--- src/rtl/crc_pkg.sv ---
// Shared constants and types for the shared-CRC controller.
//   MODE_GEN / MODE_CHECK : request mode encoding
//   DEFAULT_DIVISOR       : x^8+x^2+x+1 without the implicit MSB
//   state_e               : controller FSM encoding
package crc_pkg;

  localparam logic MODE_GEN   = 1'b0;
  localparam logic MODE_CHECK = 1'b1;

  localparam logic [7:0] DEFAULT_DIVISOR = 8'h07;

  typedef enum logic [1:0] {
    ST_IDLE = 2'd0,
    ST_CALC = 2'd1,
    ST_RESP = 2'd2
  } state_e;

endpackage

--- src/rtl/crc_divider.sv ---
// Combinational polynomial divider: remainder of data_i(x) mod (x^CRC_BW + DIVISOR).
//   data_i : BW payload bits followed by CRC_BW appended bits, MSB first
//   rem_o  : CRC_BW-bit remainder
module crc_divider #(
  parameter int unsigned BW      = 40,
  parameter int unsigned CRC_BW  = 8,
  parameter logic [CRC_BW-1:0] DIVISOR = 8'h07
) (
  input  logic [BW+CRC_BW-1:0] data_i,
  output logic [CRC_BW-1:0]    rem_o
);

  localparam int unsigned DW = BW + CRC_BW;

  logic [CRC_BW-1:0] rem;
  logic              msb;

  // Shift each operand bit into the remainder; reduce when a set bit falls off the top.
  always_comb begin
    rem = '0;
    msb = 1'b0;
    for (int i = DW - 1; i >= 0; i--) begin
      msb = rem[CRC_BW-1];
      rem = {rem[CRC_BW-2:0], data_i[i]};
      if (msb) rem = rem ^ DIVISOR;
    end
    rem_o = rem;
  end

endmodule

--- src/rtl/crc_rr_arb.sv ---
// Two-way round-robin picker.
//   valid_i[1:0] : request lines
//   ptr_i        : preferred requester when both are valid
//   grant_o[1:0] : one-hot grant, zero when nothing is valid
module crc_rr_arb (
  input  logic [1:0] valid_i,
  input  logic       ptr_i,
  output logic [1:0] grant_o
);

  always_comb begin
    grant_o = 2'b00;
    case (valid_i)
      2'b01:   grant_o = 2'b01;
      2'b10:   grant_o = 2'b10;
      2'b11:   grant_o = ptr_i ? 2'b10 : 2'b01;
      default: grant_o = 2'b00;
    endcase
  end

endmodule

--- src/rtl/crc_share_ctrl.sv ---
// Time-shares one combinational CRC divider between two requesters.
//   clk, rst                 : clock, synchronous active-high reset
//   reqN_valid/ready/mode/data : frame request (mode 0=GEN, 1=CHECK)
//   rsp_valid/ready/id/mode/crc/pass : registered result with backpressure
//   busy                     : controller not idle
//   stat_clr, frame_cnt, fail_cnt : saturating statistics
module crc_share_ctrl
  import crc_pkg::*;
#(
  parameter int unsigned BW      = 40,
  parameter int unsigned CRC_BW  = 8,
  parameter logic [CRC_BW-1:0] DIVISOR = CRC_BW'(DEFAULT_DIVISOR),
  parameter int unsigned CNT_W   = 16
) (
  input  logic                   clk,
  input  logic                   rst,
  input  logic                   req0_valid,
  output logic                   req0_ready,
  input  logic                   req0_mode,
  input  logic [BW+CRC_BW-1:0]   req0_data,
  input  logic                   req1_valid,
  output logic                   req1_ready,
  input  logic                   req1_mode,
  input  logic [BW+CRC_BW-1:0]   req1_data,
  output logic                   rsp_valid,
  input  logic                   rsp_ready,
  output logic                   rsp_id,
  output logic                   rsp_mode,
  output logic [CRC_BW-1:0]      rsp_crc,
  output logic                   rsp_pass,
  output logic                   busy,
  input  logic                   stat_clr,
  output logic [CNT_W-1:0]       frame_cnt,
  output logic [CNT_W-1:0]       fail_cnt
);

  localparam int unsigned DW = BW + CRC_BW;

  state_e            state_q;
  logic              rr_ptr_q;
  logic              op_id_q;
  logic              op_mode_q;
  logic [DW-1:0]     op_data_q;

  logic [1:0]        grant;
  logic              in_idle;
  logic              accept;
  logic              sel_id;
  logic              sel_mode;
  logic [DW-1:0]     sel_data;
  logic [DW-1:0]     operand;
  logic [CRC_BW-1:0] rem;
  logic              check_fail;

  crc_rr_arb u_arb (
    .valid_i ({req1_valid, req0_valid}),
    .ptr_i   (rr_ptr_q),
    .grant_o (grant)
  );

  // Readys only in IDLE and never while reset is asserted.
  assign in_idle    = (state_q == ST_IDLE) && !rst;
  assign req0_ready = in_idle && grant[0];
  assign req1_ready = in_idle && grant[1];
  assign accept     = (req0_valid && req0_ready) || (req1_valid && req1_ready);

  assign sel_id   = grant[1];
  assign sel_mode = sel_id ? req1_mode : req0_mode;
  assign sel_data = sel_id ? req1_data : req0_data;

  // GEN divides payload*x^CRC_BW, so the appended field is forced to zero.
  assign operand = (sel_mode == MODE_GEN) ? {sel_data[DW-1:CRC_BW], {CRC_BW{1'b0}}}
                                          : sel_data;

  crc_divider #(
    .BW      (BW),
    .CRC_BW  (CRC_BW),
    .DIVISOR (DIVISOR)
  ) u_div (
    .data_i (op_data_q),
    .rem_o  (rem)
  );

  assign check_fail = (op_mode_q == MODE_CHECK) && (rem != '0);
  assign busy       = (state_q != ST_IDLE);

  // Control FSM: accept -> one compute cycle -> hold response until taken.
  always_ff @(posedge clk) begin
    if (rst) begin
      state_q   <= ST_IDLE;
      rr_ptr_q  <= 1'b0;
      op_id_q   <= 1'b0;
      op_mode_q <= MODE_GEN;
      op_data_q <= '0;
      rsp_valid <= 1'b0;
      rsp_id    <= 1'b0;
      rsp_mode  <= 1'b0;
      rsp_crc   <= '0;
      rsp_pass  <= 1'b0;
    end else begin
      case (state_q)
        ST_IDLE: begin
          if (accept) begin
            op_data_q <= operand;
            op_mode_q <= sel_mode;
            op_id_q   <= sel_id;
            state_q   <= ST_CALC;
          end
        end
        ST_CALC: begin
          rsp_crc   <= rem;
          rsp_pass  <= (op_mode_q == MODE_GEN) || (rem == '0);
          rsp_valid <= 1'b1;
          rsp_id    <= op_id_q;
          rsp_mode  <= op_mode_q;
          state_q   <= ST_RESP;
        end
        ST_RESP: begin
          if (rsp_ready) begin
            rsp_valid <= 1'b0;
            rr_ptr_q  <= ~op_id_q;
            state_q   <= ST_IDLE;
          end
        end
        default: state_q <= ST_IDLE;
      endcase
    end
  end

  // Saturating statistics; clear wins over a same-cycle increment.
  always_ff @(posedge clk) begin
    if (rst || stat_clr) begin
      frame_cnt <= '0;
      fail_cnt  <= '0;
    end else begin
      if (accept && (frame_cnt != '1))
        frame_cnt <= frame_cnt + CNT_W'(1);
      if ((state_q == ST_CALC) && check_fail && (fail_cnt != '1))
        fail_cnt <= fail_cnt + CNT_W'(1);
    end
  end

endmodule
--- config.mk ---
export PLATFORM = asap7
export DESIGN_NAME = crc_share_ctrl
export DESIGN_NICKNAME = d
export VERILOG_FILES = /design/src/rtl/crc_pkg.sv /design/src/rtl/crc_divider.sv /design/src/rtl/crc_rr_arb.sv /design/src/rtl/crc_share_ctrl.sv
export SDC_FILE = /design/constraint.sdc
export NUM_CORES = 1
export LEC_CHECK = 0
export ABC_AREA = 1
export BUFFER_PORTS_ARGS = -buffer_cell BUFx2_ASAP7_75t_R
export CORE_UTILIZATION = 58
export CORNER = TC
export CTS_BUF_LIST = BUFx16f_ASAP7_75t_R
export CTS_CLUSTER_SIZE = 16
export DETAILED_ROUTE_END_ITERATION = 10
export GPL_TIMING_DRIVEN = 0
export PLACE_DENSITY = 0.83
export SYNTH_ARGS = -nofsm -noshare
export SYNTH_HDL_FRONTEND = slang
export SYNTH_HIERARCHICAL = 1
export SYNTH_MINIMUM_KEEP_SIZE = 0
export SYNTH_SLANG_ARGS = --single-unit
--- constraint.sdc ---
# times in ps, capacitances in fF
create_clock -name clk -period 810 [get_ports clk]
set_input_delay 162 -clock clk [delete_from_list [all_inputs] [get_ports clk]]
set_output_delay 162 -clock clk [all_outputs]
set_load 2 [all_outputs]
==> results of run 1 <==
## state kept, by name (all words and copies together) (netlist names)
register / flops
op_data_q: 48
fail_cnt: 16
frame_cnt: 16
rsp_crc: 8
state_q: 2
op_id_q: 1
op_mode_q: 1
rr_ptr_q: 1
rsp_id: 1
rsp_mode: 1
rsp_pass: 1
rsp_valid: 1
## per-stage QoR
step | setup slack [ps] | instance area (sq um) | hold WS (ps)
6_report | 73.0 | 136 | 52.7
2_1_floorplan | 130 | 118 | 51.4
4_1_cts | 78.6 | 136 | 53.2
5_1_grt | 47.4 | 136 | 54.2
3_3_place_gp | 78.6 | 132 | 52.7
3_5_place_dp | 78.3 | 132 | 53.2
## worst reg2reg max path: stages, from the launching register on
cell	delay [ps]
DFFHQNx1	56
INVx1	28
XOR2x1	40
XOR2x2	43
XOR2x2	47
XOR2x1	29
XOR2x2	40
XOR2x2	49
XOR2x1	35
XNOR2x2	50
INVx2	19
OAI21x1	24
NAND2x2	27
NOR2x1	16
OAI21x1	21
NAND2x2	13
NOR2x1	13
NAND2x1	11
OAI21x1	30
INVx1	32
OAI21x1	27
BUFx3	42
NAND2x1	17
AOI21x1	12
## area by class of cell
type	instances	area [sq um]	area share (%)
multi-input cells	704	80.2	59.0
flip-flops and latches	97	28.3	20.8
repair buffers	150	10.9	8.04
inverters	141	6.28	4.62
clock buffers	10	3.21	2.36
well taps	104	3.03	2.23
plain buffers	37	3.00	2.21
clock inverters	6	1.06	0.782
## kinds of logic (layout without fill, tap and decap cells)
family	after synthesis	count (layout)	synth area share, %
simple gates	320	320	26.4
compound gates	259	259	24.5
buf+inv	178	344	7.88
xor+xnor	125	125	17.2
flops	97	97	24.0
## worst paths after layout
check	from	to	slack [ps]	depth (start not counted)
max	op_data_q[45]	fail_cnt[3]	73	23
min	op_data_q[24]	op_data_q[24]	53	1
max reg2reg	op_data_q[45]	fail_cnt[3]	73	23
min reg2reg	op_data_q[24]	op_data_q[24]	53	1
## layout by cell type (no fill, tap or decap)
cell type,instances
AND2x2,56
AND3x1,12
AO21x1,44
AOI211x1,2
AOI21x1,147
AOI22x1,1
BUFx16f,10
BUFx2,182
BUFx3,1
BUFx6f,4
CKINVDCx5p33,2
DFFHQNx1,97
INVx1,134
INVx2,7
INVx3,1
INVx5,1
INVx6,1
INVx8,1
NAND2x1,115
NAND2x2,9
NAND3x1,15
NAND3x2,1
NOR2x1,95
NOR2x2,6
NOR3x1,4
NOR3x2,3
OA211x2,10
OA21x2,12
OAI21x1,43
OR2x2,2
OR3x1,1
OR4x1,1
XNOR2x2,16
XOR2x1,13
XOR2x2,96
## metal layers
metal  part of all wire [%]  global-route usage, %  vias to the layer above
M1                        -                      -                     3371
M2                       37                   23.1                     4212
M3                       50                   21.9                      382
M4                      8.2                   2.89                      112
M5                      4.7                   3.48                        0
M6                        0                      0                        0
M7                        0                      0                        -
==> impl_metrics.prom, run 1 <==
# TYPE chip_impl_metric gauge
chip_impl_metric{name="detail_route.first_pass.iterations",unit=""} 4
chip_impl_metric{name="floorplan.initialDensity",unit="%"} 59.1
chip_impl_info{name="synth-main-ff-cell",value="DFFHQNx1"} 1
chip_impl_metric{name="cells_after_synthesis",unit=""} 979
chip_impl_metric{name="ys_seq_elements",unit=""} 97
chip_impl_metric{name="ctsHtreeMaxLevel",unit=""} 3
chip_impl_metric{name="cts-resized-gates",unit=""} 0
chip_impl_metric{name="routedLengthm2",unit="um"} 813
chip_impl_metric{name="placedCellCount",unit=""} 1233
chip_impl_metric{name="route.detailed.drc",unit=""} 0
chip_impl_info{name="tritoncts",value="done"} 1
chip_impl_metric{name="postCtsSetupBuffers",unit=""} 0
chip_impl_metric{name="clock_buffer_count_from_cts",unit=""} 9
chip_impl_metric{name="layoutNonFillerInstCount",unit=""} 1249
chip_impl_metric{name="timing.critical_path.arrival",unit="ps"} 771
chip_impl_metric{name="synthArstFlopShare",unit="%"} 0
chip_impl_metric{name="layout_worst_path_cycle_share",unit="%"} 91.0
chip_impl_metric{name="worst-path-max-fanout",unit=""} 10
chip_impl_metric{name="grt_start_max_net_pins",unit=""} 19
chip_impl_info{name="worst_path_dominant_cell_family",value="XOR/XNOR gates"} 1
chip_impl_metric{name="dp_hpwl",unit="mm"} 1.86
chip_impl_metric{name="chipHeight",unit="um"} 16.3
chip_impl_metric{name="fmax",unit="MHz"} 1360
chip_impl_info{name="crit_path_top_delay_cell",value="DFFHQNx1"} 1
chip_impl_info{name="hold_path.class",value="reg2reg"} 1
chip_impl_metric{name="postRouteAntennaNets",unit=""} 0
chip_impl_metric{name="timing.final.crit_period",unit="ps"} 737
chip_impl_metric{name="fillers",unit=""} 1099
chip_impl_metric{name="synth.top_cell.area_share",unit="%"} 24.0
chip_impl_info{name="most_instantiated_library_cell_after_synthesis",value="AOI21x1"} 1
chip_impl_metric{name="wl_per_cell",unit="um"} 1.75
chip_impl_metric{name="dr_total_vias",unit=""} 8077
chip_impl_metric{name="die-width",unit="um"} 16.3
chip_impl_metric{name="report.final.slew_viol_count",unit=""} 0
chip_impl_metric{name="setup_viol",unit=""} 0
chip_impl_metric{name="top_level_i_o_count",unit=""} 151
chip_impl_metric{name="post_drt_via_cell_ratio",unit=""} 6.47
chip_impl_metric{name="grt_pass1_vias",unit=""} 8067
chip_impl_metric{name="worst_clock_skew",unit="ps"} 5.03
chip_impl_info{name="post_synth_main_area_contributors",value="DFFHQNx1 (24%), AOI21x1 (15%), XOR2x2 (13%)"} 1
chip_impl_metric{name="grt_remaining_overflow",unit=""} 0
chip_impl_metric{name="hold_viol",unit=""} 0
chip_impl_metric{name="gp_congestion",unit=""} 0.563
chip_impl_info{name="outcome",value="complete, no violations"} 1
chip_impl_metric{name="fin_nets",unit=""} 1244
chip_impl_metric{name="netlist_area",unit="sq um"} 118
chip_impl_metric{name="crit_required",unit="ps"} 844
chip_impl_metric{name="wp_buf_inv",unit=""} 4
chip_impl_metric{name="cts_hold_buf",unit=""} 0
chip_impl_metric{name="core_region_area",unit="sq um"} 199
chip_impl_metric{name="drive_above_1_share",unit="%"} 36.8
chip_impl_metric{name="synth_seq_area_share",unit="%"} 24.0
chip_impl_metric{name="core.rowCount",unit=""} 52
chip_impl_info{name="setup.worst_path.class",value="reg2reg"} 1
chip_impl_info{name="cts_root_buffer",value="BUFx16f"} 1
chip_impl_metric{name="routed-wl-m3",unit="mm"} 1.09
chip_impl_metric{name="grt.total_usage",unit="%"} 10.6
chip_impl_metric{name="io_buffer_count",unit=""} 150
chip_impl_info{name="grt_setup_unrepaired",value="false"} 1
chip_impl_metric{name="yosysWarningCount",unit=""} 34
chip_impl_metric{name="clock_sink_count",unit=""} 97
chip_impl_metric{name="synthesis.nets",unit=""} 1083
chip_impl_metric{name="antenna_cells_inserted",unit=""} 0
chip_impl_metric{name="die_area",unit="sq um"} 264
chip_impl_metric{name="areaGrowthSynthToFinish",unit="%"} 15.5
chip_impl_metric{name="critical-path-max-stage-delay",unit="ps"} 56
chip_impl_metric{name="max_cap_violations",unit=""} 0
chip_impl_metric{name="wirelength",unit="mm"} 2.19
chip_impl_info{name="end_kind",value="register"} 1
chip_impl_metric{name="clockBufferDepth",unit=""} 2
chip_impl_info{name="netlist_top_cells_count",value="AOI21x1 (147), INVx1 (134), NAND2x1 (115), DFFHQNx1 (97), XOR2x2 (96)"} 1
chip_impl_info{name="synth_largest_area_cell",value="DFFHQNx1"} 1
chip_impl_metric{name="drt_iter0_markers",unit=""} 134
chip_impl_metric{name="tightestPinTransition",unit="ps"} 76.4
chip_impl_metric{name="post-route-util",unit="%"} 68.2
chip_impl_metric{name="post_synth.cell_area_avg",unit="sq um"} 0.120
chip_impl_metric{name="setup_total_negative_slack",unit="ps"} 0
chip_impl_metric{name="worstSkewPairLatency",unit="ps"} 50
chip_impl_metric{name="grt_pass1_wl",unit="mm"} 3.67
chip_impl_metric{name="synth.distinct_cells",unit=""} 30
chip_impl_info{name="critical_path.startpoint_type",value="register"} 1
chip_impl_metric{name="route.m4.wl",unit="um"} 179
chip_impl_metric{name="path_clk_slew",unit="ps"} 13
chip_impl_info{name="timing.critical_path.cells",value="INVx1, XOR2x1, XOR2x2, XOR2x2, XOR2x1, XOR2x2, XOR2x2, XOR2x1, XNOR2x2, INVx2, OAI21x1, NAND2x2, NOR2x1, OAI21x1, NAND2x2, NOR2x1, NAND2x1, OAI21x1, INVx1, OAI21x1, BUFx3, NAND2x1, AOI21x1"} 1
chip_impl_metric{name="timing.slew.headroom",unit="%"} 76.1
Power of run 1 is not shown: default switching activity piles up to over one toggle a cycle in this logic, so the estimate is an artifact.
==> inputs of run 2 (changes only) <==
--- a/config.mk
+++ b/config.mk
@@ -13,7 +13,8 @@
 export CTS_CLUSTER_SIZE = 16
 export DETAILED_ROUTE_END_ITERATION = 10
 export GPL_TIMING_DRIVEN = 0
-export PLACE_DENSITY = 0.83
+export PLACE_DENSITY = 0.91
+export REMOVE_ABC_BUFFERS = 1
 export SYNTH_ARGS = -nofsm -noshare
 export SYNTH_HDL_FRONTEND = slang
 export SYNTH_HIERARCHICAL = 1
==> impl_metrics.prom, run 2 (synthesized netlist as in run 1, its figures left out) <==
# TYPE chip_impl_metric gauge
chip_impl_metric{name="wirelength",unit="mm"} 1.95
chip_impl_metric{name="path_clk_slew",unit="ps"} 13
chip_impl_info{name="grt_setup_unrepaired",value="false"} 1
chip_impl_metric{name="worst_hold_path.num_cells",unit=""} 1
chip_impl_metric{name="drt_iter0_markers",unit=""} 138
chip_impl_metric{name="hold_viol",unit=""} 0
chip_impl_metric{name="fin_nets",unit=""} 1214
chip_impl_metric{name="largest_reg_flops",unit=""} 48
chip_impl_metric{name="detail_route.first_pass.iterations",unit=""} 2
chip_impl_metric{name="timing.final.crit_period",unit="ps"} 740
chip_impl_metric{name="dp_hpwl",unit="mm"} 1.62
chip_impl_metric{name="core_region_area",unit="sq um"} 199
chip_impl_info{name="hold_path.class",value="reg2reg"} 1
chip_impl_metric{name="wl_per_cell",unit="um"} 1.60
chip_impl_metric{name="crit_required",unit="ps"} 844
chip_impl_metric{name="worst-path-max-fanout",unit=""} 14
chip_impl_metric{name="post_drt_via_cell_ratio",unit=""} 6.44
chip_impl_metric{name="cts_hold_buf",unit=""} 0
chip_impl_metric{name="layout_worst_path_cycle_share",unit="%"} 91.3
chip_impl_metric{name="route.m4.wl",unit="um"} 152
chip_impl_metric{name="fmax",unit="MHz"} 1350
chip_impl_metric{name="route.detailed.drc",unit=""} 0
chip_impl_info{name="tritoncts",value="done"} 1
chip_impl_info{name="critical_path.startpoint_type",value="register"} 1
chip_impl_metric{name="layoutNonFillerInstCount",unit=""} 1219
chip_impl_info{name="worstHoldEndpoint",value="op_data_q[32]"} 1
chip_impl_metric{name="cts-resized-gates",unit=""} 0
chip_impl_info{name="crit-reg2reg-capture",value="fail_cnt[14]"} 1
chip_impl_metric{name="worst_clock_skew",unit="ps"} 5.95
chip_impl_metric{name="areaGrowthSynthToFinish",unit="%"} 13.7
chip_impl_metric{name="die-width",unit="um"} 16.3
chip_impl_metric{name="routedLengthm2",unit="um"} 721
chip_impl_metric{name="placedCellCount",unit=""} 1203
chip_impl_metric{name="clock_buffer_count_from_cts",unit=""} 9
chip_impl_metric{name="fillers",unit=""} 1028
chip_impl_metric{name="max_cap_violations",unit=""} 0
chip_impl_info{name="commonest_non_fill_non_tap_cell_in_the_layout",value="BUFx2"} 1
chip_impl_metric{name="grt.total_usage",unit="%"} 9.34
chip_impl_info{name="hold_startpoint",value="op_data_q[32]"} 1
chip_impl_metric{name="dr_total_vias",unit=""} 7852
chip_impl_info{name="cts_root_buffer",value="BUFx16f"} 1
chip_impl_metric{name="worstSkewPairLatency",unit="ps"} 51
chip_impl_metric{name="die_area",unit="sq um"} 264
chip_impl_info{name="end_kind",value="register"} 1
chip_impl_metric{name="postRouteAntennaNets",unit=""} 0
chip_impl_metric{name="tightestPinTransition",unit="ps"} 292
chip_impl_metric{name="clockBufferDepth",unit=""} 2
chip_impl_metric{name="postCtsSetupBuffers",unit=""} 0
chip_impl_metric{name="grt_pass1_wl",unit="mm"} 3.33
chip_impl_info{name="top_reg_by_flops",value="op_data_q"} 1
chip_impl_info{name="biggestRegsByFlops",value="op_data_q x48, fail_cnt x16, frame_cnt x16"} 1
chip_impl_info{name="outcome",value="complete, no violations"} 1
chip_impl_metric{name="chipHeight",unit="um"} 16.3
chip_impl_metric{name="top_level_i_o_count",unit=""} 151
chip_impl_metric{name="grt_pass1_vias",unit=""} 7852
chip_impl_metric{name="floorplan.initialDensity",unit="%"} 59.1
chip_impl_metric{name="ff2ff_setup_slack",unit="ps"} 70
chip_impl_metric{name="gp_congestion",unit=""} 0.537
chip_impl_metric{name="antenna_cells_inserted",unit=""} 0
chip_impl_info{name="regToRegStartpoint",value="op_data_q[45]"} 1
chip_impl_metric{name="clock_sink_count",unit=""} 97
chip_impl_metric{name="io_buffer_count",unit=""} 150
chip_impl_metric{name="core.rowCount",unit=""} 52
chip_impl_metric{name="grt_start_max_net_pins",unit=""} 54
chip_impl_metric{name="timing.slew.headroom",unit="%"} 8.75
chip_impl_metric{name="worstRegToRegCells",unit=""} 21
chip_impl_metric{name="drive_above_1_share",unit="%"} 35.2
chip_impl_metric{name="report.final.slew_viol_count",unit=""} 0
chip_impl_metric{name="multiInputGateArea",unit="sq um"} 80.2
chip_impl_info{name="layout_common_cells",value="BUFx2 (150), AOI21x1 (147), INVx1 (133)"} 1
chip_impl_metric{name="timing.critical_path.arrival",unit="ps"} 774
chip_impl_metric{name="setup_total_negative_slack",unit="ps"} 0
chip_impl_metric{name="grt_remaining_overflow",unit=""} 0
chip_impl_metric{name="ctsHtreeMaxLevel",unit=""} 3
chip_impl_metric{name="seqCellArea",unit="sq um"} 28.3
chip_impl_metric{name="routed-wl-m3",unit="um"} 982
chip_impl_info{name="setup.worst_path.class",value="reg2reg"} 1
chip_impl_metric{name="setup_viol",unit=""} 0
## run 2: cell types whose count changed in the layout (fill, tap and decap cells not counted), sizes merged
| cell | delta |
|---|---|
| BUF | -30 |
| INV | +2 |
| CKINVDC | -2 |
## run 2: cell type report
| cell class | instances | share of cell area [%] |
|---|---|---|
| multi-input combinational | 704 | 59.9 |
| sequential | 97 | 21.1 |
| timing repair buffer | 157 | 9.32 |
| inverter | 141 | 4.70 |
| clock buffer | 10 | 2.39 |
| tap | 104 | 2.26 |
| clock inverter | 6 | 0.305 |
## run 2: worst max-delay path by stage
stage | from | to | slack (ps) | cells past startpoint
floorplan | req0_valid | frame_cnt[12] | -170 | 7
global placement | req0_valid | frame_cnt[14] | -375 | 8
detailed placement | op_data_q[45] | fail_cnt[14] | 77 | 21
CTS | op_data_q[45] | fail_cnt[14] | 66 | 21
global route | op_data_q[45] | fail_cnt[1] | 36 | 21
finish | op_data_q[45] | fail_cnt[14] | 70 | 21
## run 2: stage by stage
stage | cell area [sq um] | utilization [%] | hold slack (ps) | setup slack (ps)
final | 134 | 67.2 | 52.7 | 70.2
after global routing | 134 | 67.2 | 54.9 | 36.3
after CTS | 134 | 67.2 | 53.2 | 66.2
after detailed placement | 130 | 65.4 | 53.2 | 76.8
after global placement | 129 | 64.6 | 52.6 | -375
after floorplan | 115 | - | 51.4 | -170
## run 2: layer usage
layer / up-vias / share of wire, % / GRT usage [%]
M1: 3312 / - / -
M2: 4151 / 37 / 19.4
M3: 301 / 50 / 19.9
M4: 88 / 7.8 / 3.24
M5: 0 / 4.6 / 2.80
M6: 0 / 0 / 0
M7: - / 0 / 0
## run 2: worst max-delay path: stages, from the launching register on
cell and delay [ps]:
DFFHQNx1 58, INVx1 24, XOR2x1 37, XOR2x2 50
XOR2x2 38, XOR2x1 31, XOR2x2 47, XOR2x1 31
XNOR2x2 44, XOR2x2 47, OAI21x1 25, NAND2x2 33
XOR2x1 31, OAI21x1 17, NAND2x2 17, NOR2x1 14
NAND2x1 16, OAI21x1 20, INVx1 28, OAI21x1 58
NAND2x1 33, AOI21x1 15
Power of run 2 is left out for the same reason.
==> inputs of run 3 (changes only) <==
--- a/config.mk
+++ b/config.mk
@@ -5,15 +5,14 @@
 export SDC_FILE = /design/constraint.sdc
 export NUM_CORES = 1
 export LEC_CHECK = 0
-export ABC_AREA = 1
 export BUFFER_PORTS_ARGS = -buffer_cell BUFx2_ASAP7_75t_R
-export CORE_UTILIZATION = 58
+export CORE_UTILIZATION = 56
 export CORNER = TC
 export CTS_BUF_LIST = BUFx16f_ASAP7_75t_R
 export CTS_CLUSTER_SIZE = 16
 export DETAILED_ROUTE_END_ITERATION = 10
 export GPL_TIMING_DRIVEN = 0
-export PLACE_DENSITY = 0.91
+export PLACE_DENSITY = 0.9
 export REMOVE_ABC_BUFFERS = 1
 export SYNTH_ARGS = -nofsm -noshare
 export SYNTH_HDL_FRONTEND = slang
==> impl_metrics.prom, run 3 <==
# TYPE chip_impl_metric gauge
chip_impl_metric{name="clock_sink_count",unit=""} 97
chip_impl_metric{name="worst-path-max-fanout",unit=""} 17
chip_impl_info{name="layout_common_cells",value="BUFx2 (150), INVx1 (100), DFFHQNx1 (97)"} 1
chip_impl_metric{name="dp_hpwl",unit="mm"} 1.30
chip_impl_info{name="crit_path_start",value="op_data_q[42]"} 1
chip_impl_metric{name="areaGrowthSynthToFinish",unit="%"} 19.1
chip_impl_metric{name="core.rowCount",unit=""} 47
chip_impl_metric{name="power.clock.fraction",unit="%"} 16.0
chip_impl_metric{name="io_buffer_count",unit=""} 150
chip_impl_info{name="critical_path.startpoint_type",value="register"} 1
chip_impl_info{name="post_synth_main_area_contributors",value="DFFHQNx1 (31%), XNOR2x1 (10%), XNOR2x2 (9.6%)"} 1
chip_impl_metric{name="route.detailed.drc",unit=""} 0
chip_impl_metric{name="critical-path-max-stage-delay",unit="ps"} 101
chip_impl_metric{name="drive_above_1_share",unit="%"} 45.3
chip_impl_info{name="hold_path.class",value="reg2reg"} 1
chip_impl_info{name="worst_setup_path_endpoint",value="fail_cnt[0]"} 1
chip_impl_info{name="commonest_non_fill_non_tap_cell_in_the_layout",value="BUFx2"} 1
chip_impl_metric{name="gp_congestion",unit=""} 0.564
chip_impl_metric{name="wl_per_cell",unit="um"} 1.70
chip_impl_info{name="timing.critical_path.cells",value="INVx1, XNOR2x1, XNOR2x2, XOR2x2, XNOR2x2, XNOR2x1, XNOR2x1, XNOR2x1, XNOR2x1, XNOR2x1, OR4x1, NOR2x1, AOI211x1, XNOR2x2, AND2x2"} 1
chip_impl_metric{name="die-width",unit="um"} 14.8
chip_impl_metric{name="max_cap_violations",unit=""} 0
chip_impl_metric{name="grt_pass1_vias",unit=""} 6191
chip_impl_info{name="most_instantiated_library_cell_after_synthesis",value="INVx1"} 1
chip_impl_info{name="top_reg_by_flops",value="op_data_q"} 1
chip_impl_info{name="busiest_layer_in_global_routing",value="M2"} 1
chip_impl_info{name="cts_root_buffer",value="BUFx16f"} 1
chip_impl_metric{name="crit_required",unit="ps"} 846
chip_impl_info{name="netlist_top_cells_count",value="INVx1 (101), DFFHQNx1 (97), AND2x2 (64), AO21x1 (63), OA211x2 (58)"} 1
chip_impl_metric{name="clockBufferDepth",unit=""} 2
chip_impl_info{name="synth_largest_area_cell",value="DFFHQNx1"} 1
chip_impl_metric{name="timing.final.crit_period",unit="ps"} 625
chip_impl_metric{name="yosysWarningCount",unit=""} 34
chip_impl_metric{name="timing.critical_path.arrival",unit="ps"} 660
chip_impl_metric{name="fin_nets",unit=""} 953
chip_impl_metric{name="drt_iter0_markers",unit=""} 98
chip_impl_metric{name="grtUsagem2",unit="%"} 19.2
chip_impl_metric{name="power_leakage",unit="nW"} 99.2
chip_impl_metric{name="setup_viol",unit=""} 0
chip_impl_metric{name="grt_remaining_overflow",unit=""} 0
chip_impl_metric{name="tightestPinTransition",unit="ps"} 212
chip_impl_metric{name="ys_seq_elements",unit=""} 97
chip_impl_metric{name="dr_total_vias",unit=""} 6165
chip_impl_metric{name="grt_pass1_wl",unit="mm"} 2.66
chip_impl_metric{name="detailedPlace.worstSlack",unit="ps"} 164
chip_impl_metric{name="cells_after_synthesis",unit=""} 713
chip_impl_metric{name="post-route-worst-setup-slack",unit="ps"} 185
chip_impl_metric{name="swShare",unit="%"} 37.8
chip_impl_metric{name="cts_hold_buf",unit=""} 0
chip_impl_metric{name="grt_start_max_net_pins",unit=""} 53
chip_impl_info{name="synth-main-ff-cell",value="DFFHQNx1"} 1
chip_impl_metric{name="worstRegToRegCells",unit=""} 15
chip_impl_info{name="grt_setup_unrepaired",value="false"} 1
chip_impl_info{name="end_kind",value="register"} 1
chip_impl_metric{name="clock_buffer_count_from_cts",unit=""} 9
chip_impl_metric{name="layout_worst_path_cycle_share",unit="%"} 77.1
chip_impl_metric{name="top_level_i_o_count",unit=""} 151
chip_impl_metric{name="finalInstanceArea",unit="sq um"} 109
chip_impl_metric{name="worst_clock_skew",unit="ps"} 3.90
chip_impl_info{name="tritoncts",value="done"} 1
chip_impl_metric{name="core_region_area",unit="sq um"} 162
chip_impl_metric{name="ctsHtreeMaxLevel",unit=""} 3
chip_impl_metric{name="share_comb_of_total_power",unit="%"} 67.5
chip_impl_info{name="regToRegStartpoint",value="op_data_q[42]"} 1
chip_impl_metric{name="cts-resized-gates",unit=""} 0
chip_impl_metric{name="placedCellCount",unit=""} 932
chip_impl_metric{name="netlist_area",unit="sq um"} 91.7
chip_impl_metric{name="chipHeight",unit="um"} 14.8
chip_impl_metric{name="post_drt_via_cell_ratio",unit=""} 6.50
chip_impl_metric{name="report.final.slew_viol_count",unit=""} 0
chip_impl_metric{name="detail_route.first_pass.iterations",unit=""} 3
chip_impl_metric{name="grtUsagem4",unit="%"} 3.51
chip_impl_metric{name="synth_seq_area_share",unit="%"} 30.8
chip_impl_metric{name="path_clk_slew",unit="ps"} 13
chip_impl_metric{name="synth.distinct_cells",unit=""} 36
chip_impl_metric{name="p_seq_share",unit="%"} 16.4
chip_impl_metric{name="postCtsSetupBuffers",unit=""} 0
chip_impl_info{name="setup.worst_path.class",value="reg2reg"} 1
chip_impl_metric{name="largest_reg_flops",unit=""} 48
chip_impl_metric{name="post_synth.cell_area_avg",unit="sq um"} 0.129
chip_impl_metric{name="fmax",unit="MHz"} 1600
chip_impl_metric{name="wirelength",unit="mm"} 1.62
chip_impl_metric{name="worstSkewPairLatency",unit="ps"} 49
chip_impl_metric{name="power_report.internal_total",unit="uW"} 621
chip_impl_metric{name="placedInstanceArea",unit="sq um"} 105
chip_impl_metric{name="ff2ff_setup_slack",unit="ps"} 185
chip_impl_metric{name="layoutNonFillerInstCount",unit=""} 948
chip_impl_metric{name="synth.top_cell.area_share",unit="%"} 30.8
chip_impl_metric{name="timing.slew.headroom",unit="%"} 33.7
chip_impl_info{name="path_common_cell",value="XNOR2x1"} 1
chip_impl_metric{name="m3_usage",unit="%"} 19.0
chip_impl_metric{name="die_area",unit="sq um"} 219
chip_impl_metric{name="synthArstFlopShare",unit="%"} 0
chip_impl_metric{name="postRouteAntennaNets",unit=""} 0
chip_impl_info{name="crit-reg2reg-capture",value="fail_cnt[0]"} 1
chip_impl_info{name="crit_path_top_delay_cell",value="AOI211x1"} 1
chip_impl_info{name="outcome",value="complete, no violations"} 1
chip_impl_info{name="biggestRegsByFlops",value="op_data_q x48, fail_cnt x16, frame_cnt x16"} 1
chip_impl_metric{name="grt.total_usage",unit="%"} 9.31
chip_impl_metric{name="power.ir.vdd_worst",unit="mV"} 6.84
chip_impl_metric{name="power_per_cell_area",unit="nW/um^2"} 9140
chip_impl_metric{name="antenna_cells_inserted",unit=""} 0
chip_impl_metric{name="floorplan.initialDensity",unit="%"} 56.7
chip_impl_metric{name="power.switching",unit="uW"} 377
chip_impl_metric{name="hold_viol",unit=""} 0
run 3: cell count changes in the layout (fill, tap and decap cells not counted), moves of 39 or more:
cell | before | now
XOR2x2 | 96 | 16
NOR2x1 | 95 | 13
XNOR2x1 | 0 | 53
NAND2x1 | 115 | 50
OA211x2 | 10 | 58
XNOR2x2 | 16 | 55
AOI21x1 | 147 | 16
run 3: worst max-delay path, delay by kind of cell, from the launching register on:
kind | cells | cell delay (ps)
XOR/XNOR | 10 | 359
AND/OR/NAND/NOR | 3 | 61
flip-flops | 1 | 56
buffers and inverters | 1 | 28
AO/OA/AOI/OAI | 1 | 101
run 3: logic make-up (layout without fill, tap and decap cells):
group	count (synthesis)	count (layout)	synth area share, %
AOI/OAI and AO/OA	166	166	19.8
xor gates and xnor gates	129	129	23.5
buffers and inverters	137	278	7.84
DFF	97	97	30.8
and+or+nand+nor	184	184	18.0
run 3: final cells by class:
type                            count  area [sq um]
Clock buffer                       11          3.53
Clock inverter                      5          1.15
Fill cell                         787          52.5
Inverter                          103          4.55
Multi-Input combinational cell    479          56.3
Sequential cell                    97          28.3
Tap cell                           94          2.74
Timing Repair Buffer              159          12.7
run 3: power groups by stage:
stage	Combinational [mW]	Sequential [mW]	Clock, mW
finish	0.675	0.164	0.160
CTS	0.679	0.164	0.162
floorplan	0.619	0.167	0
global route	0.705	0.164	0.166
detailed placement	0.678	0.168	0
global placement	0.668	0.168	0
run 3: worst min path at each step:
stage,start,to,slack (ps),cells past startpoint
final,fail_cnt[9],fail_cnt[9],57,1
after global routing,frame_cnt[10],frame_cnt[10],60,1
after floorplan,fail_cnt[9],fail_cnt[9],54,1
after detailed placement,frame_cnt[10],frame_cnt[10],56,1
after global placement,frame_cnt[10],frame_cnt[10],56,1
after CTS,fail_cnt[9],fail_cnt[9],56,1
run 3: stage by stage:
stage               power [mW]  utilization [%]  TNS [ps]  hold slack [ps]
CTS                       1.00             67.5         0             56.4
finish                   0.999             67.5         0             57.2
global route              1.04             67.5         0             59.7
detailed placement       0.846             64.7         0             56.3
floorplan                0.786                -         0             54.2
global placement         0.836             63.5     -2074             55.9
run 3: metal layers:
layer / part of all wire (%) / wire [um] / vias up
M1: - / - / 2513
M2: 36 / 581 / 3241
M3: 49 / 784 / 325
M4: 10 / 168 / 86
M5: 5.1 / 82 / 0
M6: 0 / 0 / 0
M7: 0 / 0 / -
No activity file was read; power rests on OpenSTA's default activity.
